[src/rtl/pwm_pkg.sv]
`default_nettype none
// ============================================================================
//  Module   : pwm_pkg
//  Brief    : Shared types and default constants for the PWM pattern scheduler
//  Revision : 1.0 - initial release
// ============================================================================
package pwm_pkg;

    localparam int PWM_FRAME_LEN = 128;
    localparam int PWM_W         = 7;
    localparam int PWM_DEPTH     = 4;

    // Sequencer states
    typedef enum logic [1:0] {
        IDLE  = 2'd0,
        RUN   = 2'd1,
        DRAIN = 2'd2
    } state_t;

    // One pattern-table entry at the default value width
    typedef struct packed {
        logic [PWM_W-1:0] A;
        logic [PWM_W-1:0] B;
    } pwm_entry_t;

endpackage
`default_nettype wire

[src/rtl/pwm_scheduler_frame_timer.sv]
`default_nettype none
// ============================================================================
//  Module   : frame_timer
//  Brief    : Free-running 0..FRAME_LEN-1 frame counter, held at 0 while idle;
//             tick marks the last cycle of each frame.
//  Revision : 1.0 - initial release
// ============================================================================
module frame_timer
    import pwm_pkg::*;
#(
    parameter int FRAME_LEN = PWM_FRAME_LEN
) (
    input  logic clkCore,
    input  logic reset_b,
    input  logic run,
    output logic tick
);

    // A 1-bit counter is still needed when FRAME_LEN is 2
    localparam int            CW     = (FRAME_LEN > 2) ? $clog2(FRAME_LEN) : 1;
    localparam logic [CW-1:0] c_last = CW'(FRAME_LEN - 1);

    logic [CW-1:0] r_cnt;

    // Count while the sequencer is busy; restart from 0 whenever it idles
    always_ff @(posedge clkCore or negedge reset_b) begin
        if (!reset_b) begin
            r_cnt <= '0;
        end else if (!run) begin
            r_cnt <= '0;
        end else if (r_cnt == c_last) begin
            r_cnt <= '0;
        end else begin
            r_cnt <= r_cnt + 1'b1;
        end
    end

    assign tick = run && (r_cnt == c_last);

endmodule
`default_nettype wire

[src/rtl/pwm_scheduler.sv]
`default_nettype none
// ============================================================================
//  Module   : pwm_scheduler
//  Brief    : Steps a PWM generator through a 4-entry (A,B) pattern table,
//             dwelling a programmable number of frames on each entry, with
//             optional looping and a frame-aligned stop.
//  Revision : 1.0 - initial release
// ============================================================================
module pwm_scheduler
    import pwm_pkg::*;
#(
    parameter int FRAME_LEN = PWM_FRAME_LEN,
    parameter int W         = PWM_W,
    parameter int DEPTH     = PWM_DEPTH
) (
    input  logic         clkCore,
    input  logic         reset_b,
    input  logic         start,
    input  logic         stop,
    input  logic         loop,
    input  logic [1:0]   last_idx,
    input  logic [7:0]   dwell,
    input  logic         wr_en,
    input  logic [1:0]   wr_addr,
    input  logic [W-1:0] wr_A,
    input  logic [W-1:0] wr_B,
    output logic         en,
    output logic         load,
    output logic [W-1:0] A_val,
    output logic [W-1:0] B_val,
    output logic [1:0]   idx,
    output logic         busy,
    output logic         done
);

    // Pattern table
    logic [W-1:0] r_tab_a [DEPTH];
    logic [W-1:0] r_tab_b [DEPTH];

    // Sequencer state and parameters latched at start
    state_t       r_state;
    logic [1:0]   r_idx;
    logic [W-1:0] r_a;
    logic [W-1:0] r_b;
    logic         r_load;
    logic         r_loop;
    logic [1:0]   r_last;
    logic [7:0]   r_dwell;
    logic [7:0]   r_dcnt;

    logic         w_run;
    logic         w_tick;
    logic [7:0]   w_dwell_top;
    logic         w_dwell_exp;
    logic [1:0]   w_next_idx;
    logic         w_final;

    assign w_run       = (r_state != IDLE);
    // A dwell of 0 behaves like 1: the entry is shown for a single frame
    assign w_dwell_top = (r_dwell == 8'd0) ? 8'd0 : (r_dwell - 8'd1);
    assign w_dwell_exp = (r_dcnt == w_dwell_top);
    assign w_next_idx  = r_idx + 2'd1;
    assign w_final     = w_dwell_exp && (r_idx == r_last) && !r_loop;

    frame_timer #(
        .FRAME_LEN (FRAME_LEN)
    ) u_frame_timer (
        .clkCore (clkCore),
        .reset_b (reset_b),
        .run     (w_run),
        .tick    (w_tick)
    );

    // Table write port; reads elsewhere see the old contents on a write cycle
    always_ff @(posedge clkCore or negedge reset_b) begin
        if (!reset_b) begin
            for (int i = 0; i < DEPTH; i++) begin
                r_tab_a[i] <= '0;
                r_tab_b[i] <= '0;
            end
        end else if (wr_en) begin
            r_tab_a[wr_addr] <= wr_A;
            r_tab_b[wr_addr] <= wr_B;
        end
    end

    // Sequencer: start, per-frame dwell/advance/wrap, stop and drain
    always_ff @(posedge clkCore or negedge reset_b) begin
        if (!reset_b) begin
            r_state <= IDLE;
            r_idx   <= 2'd0;
            r_a     <= '0;
            r_b     <= '0;
            r_load  <= 1'b0;
            r_loop  <= 1'b0;
            r_last  <= 2'd0;
            r_dwell <= 8'd0;
            r_dcnt  <= 8'd0;
        end else begin
            r_load <= 1'b0;
            case (r_state)
                IDLE: begin
                    if (start) begin
                        r_state <= RUN;
                        r_idx   <= 2'd0;
                        r_dcnt  <= 8'd0;
                        r_a     <= r_tab_a[0];
                        r_b     <= r_tab_b[0];
                        r_load  <= 1'b1;
                        r_loop  <= loop;
                        r_last  <= last_idx;
                        r_dwell <= dwell;
                    end
                end
                RUN: begin
                    if (w_tick) begin
                        if (stop) begin
                            // Stop landing on the frame end finishes right away
                            r_state <= IDLE;
                        end else if (!w_dwell_exp) begin
                            r_dcnt <= r_dcnt + 8'd1;
                            r_a    <= r_tab_a[r_idx];
                            r_b    <= r_tab_b[r_idx];
                            r_load <= 1'b1;
                        end else if (r_idx != r_last) begin
                            r_idx  <= w_next_idx;
                            r_dcnt <= 8'd0;
                            r_a    <= r_tab_a[w_next_idx];
                            r_b    <= r_tab_b[w_next_idx];
                            r_load <= 1'b1;
                        end else if (r_loop) begin
                            r_idx  <= 2'd0;
                            r_dcnt <= 8'd0;
                            r_a    <= r_tab_a[0];
                            r_b    <= r_tab_b[0];
                            r_load <= 1'b1;
                        end else begin
                            r_state <= IDLE;
                        end
                    end else if (stop) begin
                        r_state <= DRAIN;
                    end
                end
                DRAIN: begin
                    if (w_tick) begin
                        r_state <= IDLE;
                    end
                end
                default: begin
                    r_state <= IDLE;
                end
            endcase
        end
    end

    assign en    = w_run;
    assign busy  = w_run;
    assign load  = r_load;
    assign A_val = r_a;
    assign B_val = r_b;
    assign idx   = r_idx;
    // Completion is flagged in the last cycle of the final frame, so it lines
    // up with the frame end; a coincident stop suppresses it
    assign done  = (r_state == RUN) && w_tick && w_final && !stop;

endmodule
`default_nettype wire

[config.mk]
export PLATFORM = asap7
export DESIGN_NAME = pwm_scheduler
export DESIGN_NICKNAME = d
export VERILOG_FILES = /design/src/rtl/pwm_pkg.sv /design/src/rtl/pwm_scheduler_frame_timer.sv /design/src/rtl/pwm_scheduler.sv
export SDC_FILE = /design/constraint.sdc
export NUM_CORES = 1
export LEC_CHECK = 0
export BUFFER_PORTS_ARGS = -buffer_cell BUFx2_ASAP7_75t_R
export CORE_MARGIN = 1.2
export CORE_UTILIZATION = 60
export CORNER = BC
export DETAILED_ROUTE_END_ITERATION = 8
export HOLD_SLACK_MARGIN = 3.0
export PLACE_DENSITY = 0.87
export SLEW_MARGIN = 30
export SYNTH_ARGS = -nofsm -noshare
export SYNTH_HDL_FRONTEND = slang
export SYNTH_SLANG_ARGS = --single-unit
[constraint.sdc]
# times in ps, capacitances in fF
create_clock -name clkCore -period 320 [get_ports clkCore]
set_input_delay 48 -clock clkCore [delete_from_list [all_inputs] [get_ports clkCore]]
set_output_delay 48 -clock clkCore [all_outputs]
set_load 3 [all_outputs]
==> reports/results.txt, run 1 <==
library cells used by synthesis: 39
CTS tree: built
worst vdd ir: 8130 uV
DR vias: 6148
diode count: 0
Seq cells post-synth: 101
# setup viols final: 1
Final Non-Filler Cells: 866
Max-Slew Margin vs Limit: 51.1%
Main synth FF type: DFFASRHQNx1
R2R Path Start: u_frame_timer.r_cnt[0]
global-route wire length before repair: 2650 um
routed len/inst: 1.86 um
routability cong.: 0.564
CTS buffer count: 9
Cells after DPL: 834
gr ovfl total: 0
Hold Crit Class: in -> reg
Sink Count: 101
Initial Utilization: 61.5%
Worst setup startpoint: r_dwell[0]
WL M2: 552 um
Peak Freq: 3120 MHz
H-tree depth: 3
final worst slack: -0.871 ps
Die Y: 14.5 um
share of cells above drive strength 1: 27.1%
Residual DRC: 0
row cnt: 44
nets: 805
Tot Pwr: 2.29 mW
vias per std cell: 7.10
IO Pins: 52
WP data arrival: 273 ps
Sum Neg Setup Slack: -0.871 ps
area grow syn2layout: 14.1%
max_cap viols: 0
sequential element share of the synthesized area: 43.5%
DR iter-0 viols: 175
Clock Latency Late Sink: 52 ps
worst hold margin: 6.02 ps
CTS Root Cell: BUFx4
Pins Over Slew Limit: 0
Post-synth ARST share: 100%
Total GRT Usage: 9.48%
clk slew on worst S/H paths: 24 ps
WL final: 1610 um
Avg Cell Area, Syn: 0.143 um2
WL M3: 838 um
failing checks: negative setup slack
pre-CTS setup slack: 15.4 ps
post-detail-place hpwl: 1190 um
cell count after synthesis: 617
Power Dens Cells: 22800 nW/um2
Routed Antenna Nets: 0
min-delay src: dwell[4]
minimum clock period: 321 ps
Yosys warning count: 1
status: finished with violations
Clock Tree Buf Depth: 2
CP max FO: 5
drt pass-1 iters: 4
kind of critical path: reg -> out
fin crit share: 100%
Cell Area, Synth: 87.9 um2
number of global-route vias before repair: 5687
unrepaired setup endpoints after global routing: true
Layout Utilization: 70.1%
CP required: 272 ps
post-route cell area: 100 um2
Placed Area: 96.9 um2
worst slew pin tran: 156 ps
Final Hold Viols: 0
LEAKAGE: 46.3 nW
Worst setup SP type: flop
M4 wire len: 160 um
IO Port Bufs: 51
die width: 14.5 um
Max Clock Skew: 5.14 ps
CP endpoint kind: output port
largest net degree at the start of global routing: 71
Placeable Area: 143 um2
die area: 210 um2
kinds of logic after synthesis:
| group | after synthesis | share of synthesized area [%] |
|---|---|---|
| XOR/XNOR | 10 | 1.82 |
| buffers and inverters | 101 | 6.81 |
| flip-flops | 101 | 43.5 |
| AND/OR/NAND/NOR | 187 | 19.8 |
| AO/OA/AOI/OAI | 217 | 28.0 |
| other | 1 | 0.0497 |
area by class of cell:
cell class / instances / area (um2)
tie: 101 / 4.42
clock inverter: 5 / 0.685
clock buffer: 11 / 1.27
timing repair buffer: 84 / 6.68
multi-input combinational: 415 / 43.8
sequential: 101 / 38.3
fill: 679 / 42.7
inverter: 61 / 2.70
tap: 88 / 2.57
repair_timing:
| action | 4_1_cts | 5_1_grt |
|---|---|---|
| pin swaps | 4 | 2 |
| endpoints found under the hold margin | 0 | 0 |
| gates resized for setup | 2 | 1 |
| endpoints found under the setup margin | 1 | 1 |
| setup buffers | 11 | 4 |
| hold buffers | 0 | 0 |
| gates cloned | 1 | 0 |
worst max-delay path: stages (launching register included):
cell and delay [ps]:
DFFASRHQNx1 50, BUFx3 21, XOR2x2 24, AO21x1 13, XNOR2x2 21, AND5x2 31
NAND3x1 10, OR3x1 26, NOR2x1 9, BUFx3 15
metal layers:
| layer | GRT usage (%) | vias to the layer above | share of wire, % |
|---|---|---|---|
| M1 | - | 2332 | - |
| M6 | 0 | 0 | 0 |
| M5 | 3.18 | 0 | 3.5 |
| M2 | 21.5 | 3357 | 34 |
| M3 | 19.5 | 411 | 52 |
| M7 | 0 | - | 0 |
| M4 | 2.12 | 48 | 10 |
sequential cells by signal, indices dropped and copies added (netlist names):
signal               count
A_val                    7
idx                      2
r_tab_b                 28
u_frame_timer.r_cnt      7
r_dcnt                   8
r_tab_a                 28
B_val                    7
r_dwell                  8
load                     1
r_state                  2
r_last                   2
r_loop                   1
report_power, final:
part           leakage [nW]  internal (mW)  switching [mW]
logic                  33.4          0.664           0.637
registers              11.5          0.587           0.128
clock network          1.36          0.108           0.168
Yosys cell counts, drive strengths merged, types with 16 or more instances:
cell | count | area (um2)
NAND2 | 26 | 2.27
AO22 | 16 | 2.10
OAI21 | 19 | 2.22
NOR2 | 68 | 5.95
INV | 61 | 2.70
OA21 | 16 | 1.63
AOI21 | 17 | 1.98
AND2 | 35 | 3.06
DFFASRHQN | 101 | 38.3
AND3 | 23 | 2.01
BUF | 40 | 3.30
OA211 | 18 | 2.10
AO21 | 97 | 8.49
layout by cell type, fill, tap and decap left out, types with 3 or more instances in the layout:
cell         Yosys  final
AND2x2          35     35
AND3x1          23     23
AND4x1           6      5
AND5x2           3      3
AO21x1          97     97
AO22x1          16     16
AO32x1           5      5
AOI21x1         17     17
BUFx2           34     50
BUFx3            3     33
BUFx4            0      9
DFFASRHQNx1    101    101
INVx1           60     60
NAND2x1         26     26
NOR2x1          68     68
OA211x2         18     18
OA21x2          16     16
OA31x2          13     13
OAI21x1         19     19
OAI22x1          4      4
OR2x2            6      6
OR3x1           13     13
TIEHIx1          1    101
XNOR2x2          6      6
XOR2x2           4      4
worst paths after layout:
kind / slack [ps] / cells after the start / endpoint
min reg2reg: 45 / 1 / r_dcnt[3]
max in group asynchronous: 208 / 2 / r_tab_b[1]
min: 6 / 2 / r_dwell[4]
max reg2reg: 21 / 7 / r_dcnt[1]
min in group asynchronous: 7 / 1 / u_frame_timer.r_cnt[2]
max: -0.9 / 9 / done
(Power assumes the default switching activity.)
==> run 2, diff against run 1 <==
--- a/config.mk
+++ b/config.mk
@@ -15,4 +15,6 @@
 export SLEW_MARGIN = 30
 export SYNTH_ARGS = -nofsm -noshare
 export SYNTH_HDL_FRONTEND = slang
+export SYNTH_HIERARCHICAL = 1
+export SYNTH_MINIMUM_KEEP_SIZE = 0
 export SYNTH_SLANG_ARGS = --single-unit
==> reports/results.txt, run 2 <==
status: finished with violations
Tot Pwr: 1.00 mW (-56%)
CP max FO: 7 (+2)
most common cell after layout, fill and taps aside: AO21x1
Power Dens Cells: 9010 nW/um2 (-61%)
LEAKAGE: 58.9 nW (+27%)
Avg Cell Area, Syn: 0.137 um2 (-3.8%)
DR iter-0 viols: 205 (+17%)
CTS buffer count: 9 (unchanged)
worst vdd ir: 3740 uV (-54%)
Die Y: 15.3 um (+5.5%)
Synth area leader: DFFASRHQNx1
largest net degree at the start of global routing: 77 (+8.5%)
post-detail-place hpwl: 1390 um (+17%)
WL M2: 713 um (+29%)
count leader, synth: AO21x1
WL M3: 1060 um (+27%)
internal power: 0.674 mW (-50%)
share of cells above drive strength 1: 28.8% (+1.6 points)
cell count after synthesis: 728 (+18%)
max_cap viols: 0 (unchanged)
pre-CTS setup slack: 25.8 ps (+10.4 ps)
routed len/inst: 2.12 um (+14%)
Clock Tree Buf Depth: 2 (unchanged)
NetSw: 0.330 mW (-65%)
Simple-Gate Fraction of Synth Area: 22.4% (+2.6 points)
top flop regs: r_tab_a: 28 flops, r_tab_b: 28 flops
number of global-route vias before repair: 6578 (+16%)
Cell Area, Synth: 99.9 um2 (+14%)
sequential element share of the synthesized area: 38.3% (-5.2 points)
Sink Count: 101 (unchanged)
final worst slack: -7.32 ps (-6.45 ps)
CTS tree: built
Final Hold Viols: 0 (unchanged)
library cells used by synthesis: 44 (+13%)
area grow syn2layout: 11.7%
kind of critical path: reg -> out
Initial Utilization: 61.2% (-0.25 points)
Seq cells post-synth: 101 (unchanged)
vias per std cell: 7.69 (+8.3%)
row cnt: 47 (+6.8%)
Hold Crit Class: in -> async
Commonest cells post-synth: AO21x1 (125), DFFASRHQNx1 (101), NOR2x1 (88), INVx1 (69), BUFx2 (46)
Max Clock Skew: 3.73 ps (-1.42 ps)
largest cells by area after synthesis: DFFASRHQNx1 (38%), AO21x1 (11%), NOR2x1 (7.7%), AO211x2 (3.7%), BUFx2 (3.4%)
CP endpoint kind: output port
unrepaired setup endpoints after global routing: true
DR vias: 7432 (+21%)
area share of the largest cell type after synthesis: 38.3% (-5.2 points)
Total GRT Usage: 10.8% (+1.3 points)
nets: 900 (+12%)
register share of total power: 45.4% (+14 points)
diode count: 0 (unchanged)
Sum Neg Setup Slack: -7.32 ps (-6.45 ps)
Clk pwr share: 30.1% (+18 points)
Adder-Cell Fraction of Synth Area: 0% (unchanged)
failing checks: negative setup slack
H-tree depth: 3 (unchanged)
die area: 234 um2 (+11%)
Max-Slew Margin vs Limit: 45.0% (-6.2 points)
Post-synth ARST share: 100% (unchanged)
IO Port Bufs: 51 (unchanged)
gr ovfl total: 0 (unchanged)
Clock Latency Late Sink: 51 ps (about the same)
worst slew pin tran: 176 ps (+19.7 ps)
CTS Root Cell: BUFx4
Pins Over Slew Limit: 0 (unchanged)
fin crit share: 102% (+2.0 points)
M4 wire len: 230 um (+44%)
WP data arrival: 279 ps (+6 ps)
XOR/XNOR Fraction of Synth Area: 1.61% (-0.22 points)
clk slew on worst S/H paths: 23 ps (about the same)
Yosys warning count: 33 (+32)
Top Layer Used: M5
drt pass-1 iters: 4 (unchanged)
largest family of logic cells by synthesized area: compound AO/OA/AOI/OAI gates
routability cong.: 0.570 (+0.99%)
global-route wire length before repair: 3270 um (+23%)
Logic pwr share: 24.5% (-32 points)
Routed Antenna Nets: 0 (unchanged)
Worst setup SP type: flop
Peak Freq: 3060 MHz (-2.0%)
Placeable Area: 163 um2 (+14%)
# setup viols final: 1 (unchanged)
Main synth FF type: DFFASRHQNx1
compound-gate portion of the synthesized area: 29.3% (+1.3 points)
Placed Area: 108 um2 (+11%)
Switching Share: 32.9% (-7.8 points)
post-route cell area: 112 um2 (+11%)
CP required: 272 ps (about the same)
WL final: 2050 um (+28%)
die width: 15.3 um (+5.5%)
cts hold-fix bufs: 0 (unchanged)
minimum clock period: 327 ps (+6.45 ps)
IO Pins: 52 (unchanged)
Residual DRC: 0 (unchanged)
most frequent cells in the layout: AO21x1 (125), DFFASRHQNx1 (101), TIEHIx1 (101)
[run 2: cell types whose count changed in the layout (fill, tap and decap cells not counted), moves of 13 or more]
cell,delta
AO22x1,-14
OAI21x1,-16
OA222x2,+13
AOI21x1,-13
AO21x1,+28
AO211x2,+15
NOR2x1,+20
[run 2: logic make-up after synthesis]
kind of cell / after synthesis
xor gates and xnor gates: 10
buffers and inverters: 130
DFF: 101
other: 2
AOI/OAI and AO/OA: 247
and+or+nand+nor: 238
[run 2: worst max-delay path, cell delays in order (launching register included)]
cell and delay [ps]:
DFFASRHQNx1 51, BUFx3 17, AND5x2 33, AO211x2 23, AND4x1 22, AND4x1 25, AND4x2 30, AND2x4 16
BUFx6f 12
[run 2: layout make-up]
class,instances,area (um2)
Clock buffer,13,1.63
Tap cell,94,2.74
Timing Repair Buffer,88,7.38
Inverter,71,3.13
Fill cell,837,51.6
Multi-Input combinational cell,496,53.6
Tie cell,101,4.42
Clock inverter,3,0.292
Sequential cell,101,38.3
[run 2: power by group through the flow]
stage	Combinational [mW]	Sequential, mW	Clock [mW]
6_report	0.246	0.456	0.302
5_1_grt	0.259	0.459	0.315
4_1_cts	0.245	0.455	0.303
3_5_place_dp	0.244	0.466	0
3_3_place_gp	0.241	0.465	0
2_1_floorplan	0.211	0.459	0
[run 2: final timing paths]
kind,from,to,slack [ps],depth (start not counted)
setup / recovery,r_dwell[0],done,-7,8
hold / removal,reset_b,u_frame_timer/r_cnt[2],8,1
setup reg to reg,r_dwell[0],A_val[5],13,10
hold reg to reg,A_val[5],A_val[5],47,2
max in group asynchronous,reset_b,r_tab_a[17],214,2
min in group clkCore,dwell[1],r_dwell[1],8,2
[run 2: repair_timing]
item	in CTS	in global routing
setup buffers	13	0
pin swaps	5	3
gates cloned	1	0
gates resized for setup	4	1
setup endpoints to repair	1	1
[run 2: routing by layer]
layer  GRT usage, %  up-vias
M7                0        -
M6                0        0
M5             2.49        0
M4             2.16       52
M3             23.0      559
M2             24.8     4076
M1                -     2745
[run 2: metrics by stage]
| step | util [%] | hold slack, ps | instances |
|---|---|---|---|
| floorplan | - | 31.1 | 827 |
| global placement | 66.2 | 46.6 | 937 |
| detailed placement | 66.2 | 47.1 | 937 |
| CTS | 68.3 | 6.72 | 967 |
| global route | 68.4 | 5.80 | 967 |
| finish | 68.4 | 7.60 | 967 |
==> run 3, diff against run 2 <==
--- a/config.mk
+++ b/config.mk
@@ -6,12 +6,13 @@
 export NUM_CORES = 1
 export LEC_CHECK = 0
 export BUFFER_PORTS_ARGS = -buffer_cell BUFx2_ASAP7_75t_R
+export CAP_MARGIN = 20
 export CORE_MARGIN = 1.2
 export CORE_UTILIZATION = 60
 export CORNER = BC
 export DETAILED_ROUTE_END_ITERATION = 8
 export HOLD_SLACK_MARGIN = 3.0
-export PLACE_DENSITY = 0.87
+export PLACE_DENSITY = 0.88
 export SLEW_MARGIN = 30
 export SYNTH_ARGS = -nofsm -noshare
 export SYNTH_HDL_FRONTEND = slang
==> reports/results.txt, run 3 (same netlist as run 2, synthesis figures left out) <==
status: finished with violations
failing checks: negative setup slack
H-tree depth: 3 (unchanged)
Power Dens Cells: 8690 nW/um2 (-3.6%)
Worst setup SP type: flop
internal power: 0.625 mW (-7.3%)
vias per std cell: 7.58 (-1.4%)
area grow syn2layout: 11.2%
most frequent cells in the layout: AO21x1 (125), DFFASRHQNx1 (101), TIEHIx1 (101)
r2r setup slk: 17 ps (+4 ps)
gr ovfl total: 0 (unchanged)
Routed Antenna Nets: 0 (unchanged)
pre-CTS setup slack: 25.9 ps (+0.0318 ps)
CP endpoint kind: output port
minimum clock period: 324 ps (-2.94 ps)
largest net degree at the start of global routing: 56 (-27%)
top flop regs: r_tab_a: 28 flops, r_tab_b: 28 flops
global-route wire length before repair: 3200 um (-2.1%)
CTS tree: built
die area: 234 um2 (unchanged)
Clk pwr share: 26.9% (-3.2 points)
row cnt: 47 (unchanged)
R2R Path Start: r_dwell[3]
nets: 900 (unchanged)
worst vdd ir: 3100 uV (-17%)
DR vias: 7330 (-1.4%)
# setup viols final: 1 (unchanged)
NetSw: 0.339 mW (+2.7%)
Logic pwr share: 25.7% (+1.2 points)
max_cap viols: 0 (unchanged)
FF-to-FF path depth: 10 (unchanged)
post-detail-place hpwl: 1390 um (about the same)
Total GRT Usage: 10.5% (-0.30 points)
most common cell after layout, fill and taps aside: AO21x1
Die Y: 15.3 um (unchanged)
Max-Slew Margin vs Limit: 59.8% (+15 points)
Sum Neg Setup Slack: -4.38 ps (+2.94 ps)
Switching Share: 35.2% (+2.3 points)
LEAKAGE: 58.4 nW (-0.91%)
Placeable Area: 163 um2 (unchanged)
Clock Latency Late Sink: 52 ps (about the same)
routed len/inst: 2.05 um (-3.6%)
share of cells above drive strength 1: 28.8% (unchanged)
Residual DRC: 0 (unchanged)
routability cong.: 0.557 (-2.3%)
Max Clock Skew: 4.98 ps (+1.25 ps)
Final Non-Filler Cells: 967 (unchanged)
Cells after DPL: 936 (-0.11%)
CTS Root Cell: BUFx4
Pins Over Slew Limit: 0 (unchanged)
Sink Count: 101 (unchanged)
CP max FO: 10 (+3)
final worst slack: -4.38 ps (+2.94 ps)
worst slew pin tran: 129 ps (-47.3 ps)
CP required: 272 ps (about the same)
register share of total power: 47.4% (+2.0 points)
Final Hold Viols: 0 (unchanged)
IO Port Bufs: 51 (unchanged)
Initial Utilization: 61.2% (unchanged)
Peak Freq: 3080 MHz (+0.91%)
DR iter-0 viols: 281 (+37%)
Hold Crit Class: in -> async
Clock Tree Buf Depth: 2 (unchanged)
clk slew on worst S/H paths: 25 ps (+2 ps)
worst flop-to-flop path endpoint: A_val[2]
CTS buffer count: 9 (unchanged)
WP data arrival: 276 ps (-3 ps)
die width: 15.3 um (unchanged)
drt pass-1 iters: 4 (unchanged)
diode count: 0 (unchanged)
worst hold margin: 4.98 ps (-2.62 ps)
number of global-route vias before repair: 6503 (-1.1%)
fin crit share: 101% (-0.92 points)
unrepaired setup endpoints after global routing: true
kind of critical path: reg -> out
WL final: 1980 um (-3.6%)
IO Pins: 52 (unchanged)
==> run 3: cell types whose count changed in the layout (fill, tap and decap cells not counted), sizes merged <==
cell     change
AND5         -1
BUF          -2
INV          +2
CKINVDC      +1
==> run 3: final cells by class <==
| class | count | area [um2] |
|---|---|---|
| multi-input combinational | 495 | 53.3 |
| fill | 832 | 52.1 |
| sequential | 101 | 38.3 |
| timing repair buffer | 89 | 7.35 |
| tie | 101 | 4.42 |
| inverter | 71 | 3.13 |
| tap | 94 | 2.74 |
| clock buffer | 10 | 0.991 |
| clock inverter | 6 | 0.758 |
==> run 3: metrics by stage <==
stage | util (%) | power [mW] | instance area [um2]
final | 68.1 | 0.964 | 111
after global routing | 68.1 | 0.991 | 111
after CTS | 68.1 | 0.962 | 111
after detailed placement | 66.1 | 0.711 | 108
after global placement | 66.1 | 0.706 | 108
after floorplan | - | 0.670 | 104
==> run 3: worst max-delay path by stage <==
stage / slack [ps] / from / to / depth (start not counted)
after floorplan: 29 / r_dwell[2] / idx[1] / 10
after global routing: -13 / r_dwell[4] / done / 8
final: -4 / r_dwell[4] / done / 8
after detailed placement: 26 / r_dwell[4] / done / 7
after CTS: -3 / r_dwell[1] / done / 8
after global placement: 28 / r_dwell[4] / done / 7
==> run 3: routing by layer <==
layer	track usage (%)	wire (um)	vias to the layer above
M1	-	-	2741
M2	24.4	705	3969
M3	21.9	1010	568
M4	2.11	209	52
M5	2.61	52	0
M6	0	0	0
M7	0	0	-
==> run 3: worst max-delay path, cell delays in order (launching register included) <==
cell	delay, ps
DFFASRHQNx1	48
AND5x2	37
BUFx3	19
AO211x2	16
OA211x2	30
NOR3x1	13
AND4x2	31
AND2x4	16
BUFx6f	12
==> run 3: what timing repair did <==
item,CTS,global route
setup buffers,15,0
resized for setup,4,0
pin swaps,6,2
hold buffers,0,0
endpoints found under the setup margin,1,1
==> run 3: power by group through the flow <==
stage	registers (mW)	logic, mW	clock network [mW]
6_report	0.457	0.248	0.259
5_1_grt	0.460	0.259	0.272
4_1_cts	0.456	0.246	0.260
3_5_place_dp	0.467	0.244	0
3_3_place_gp	0.466	0.240	0
2_1_floorplan	0.459	0.211	0
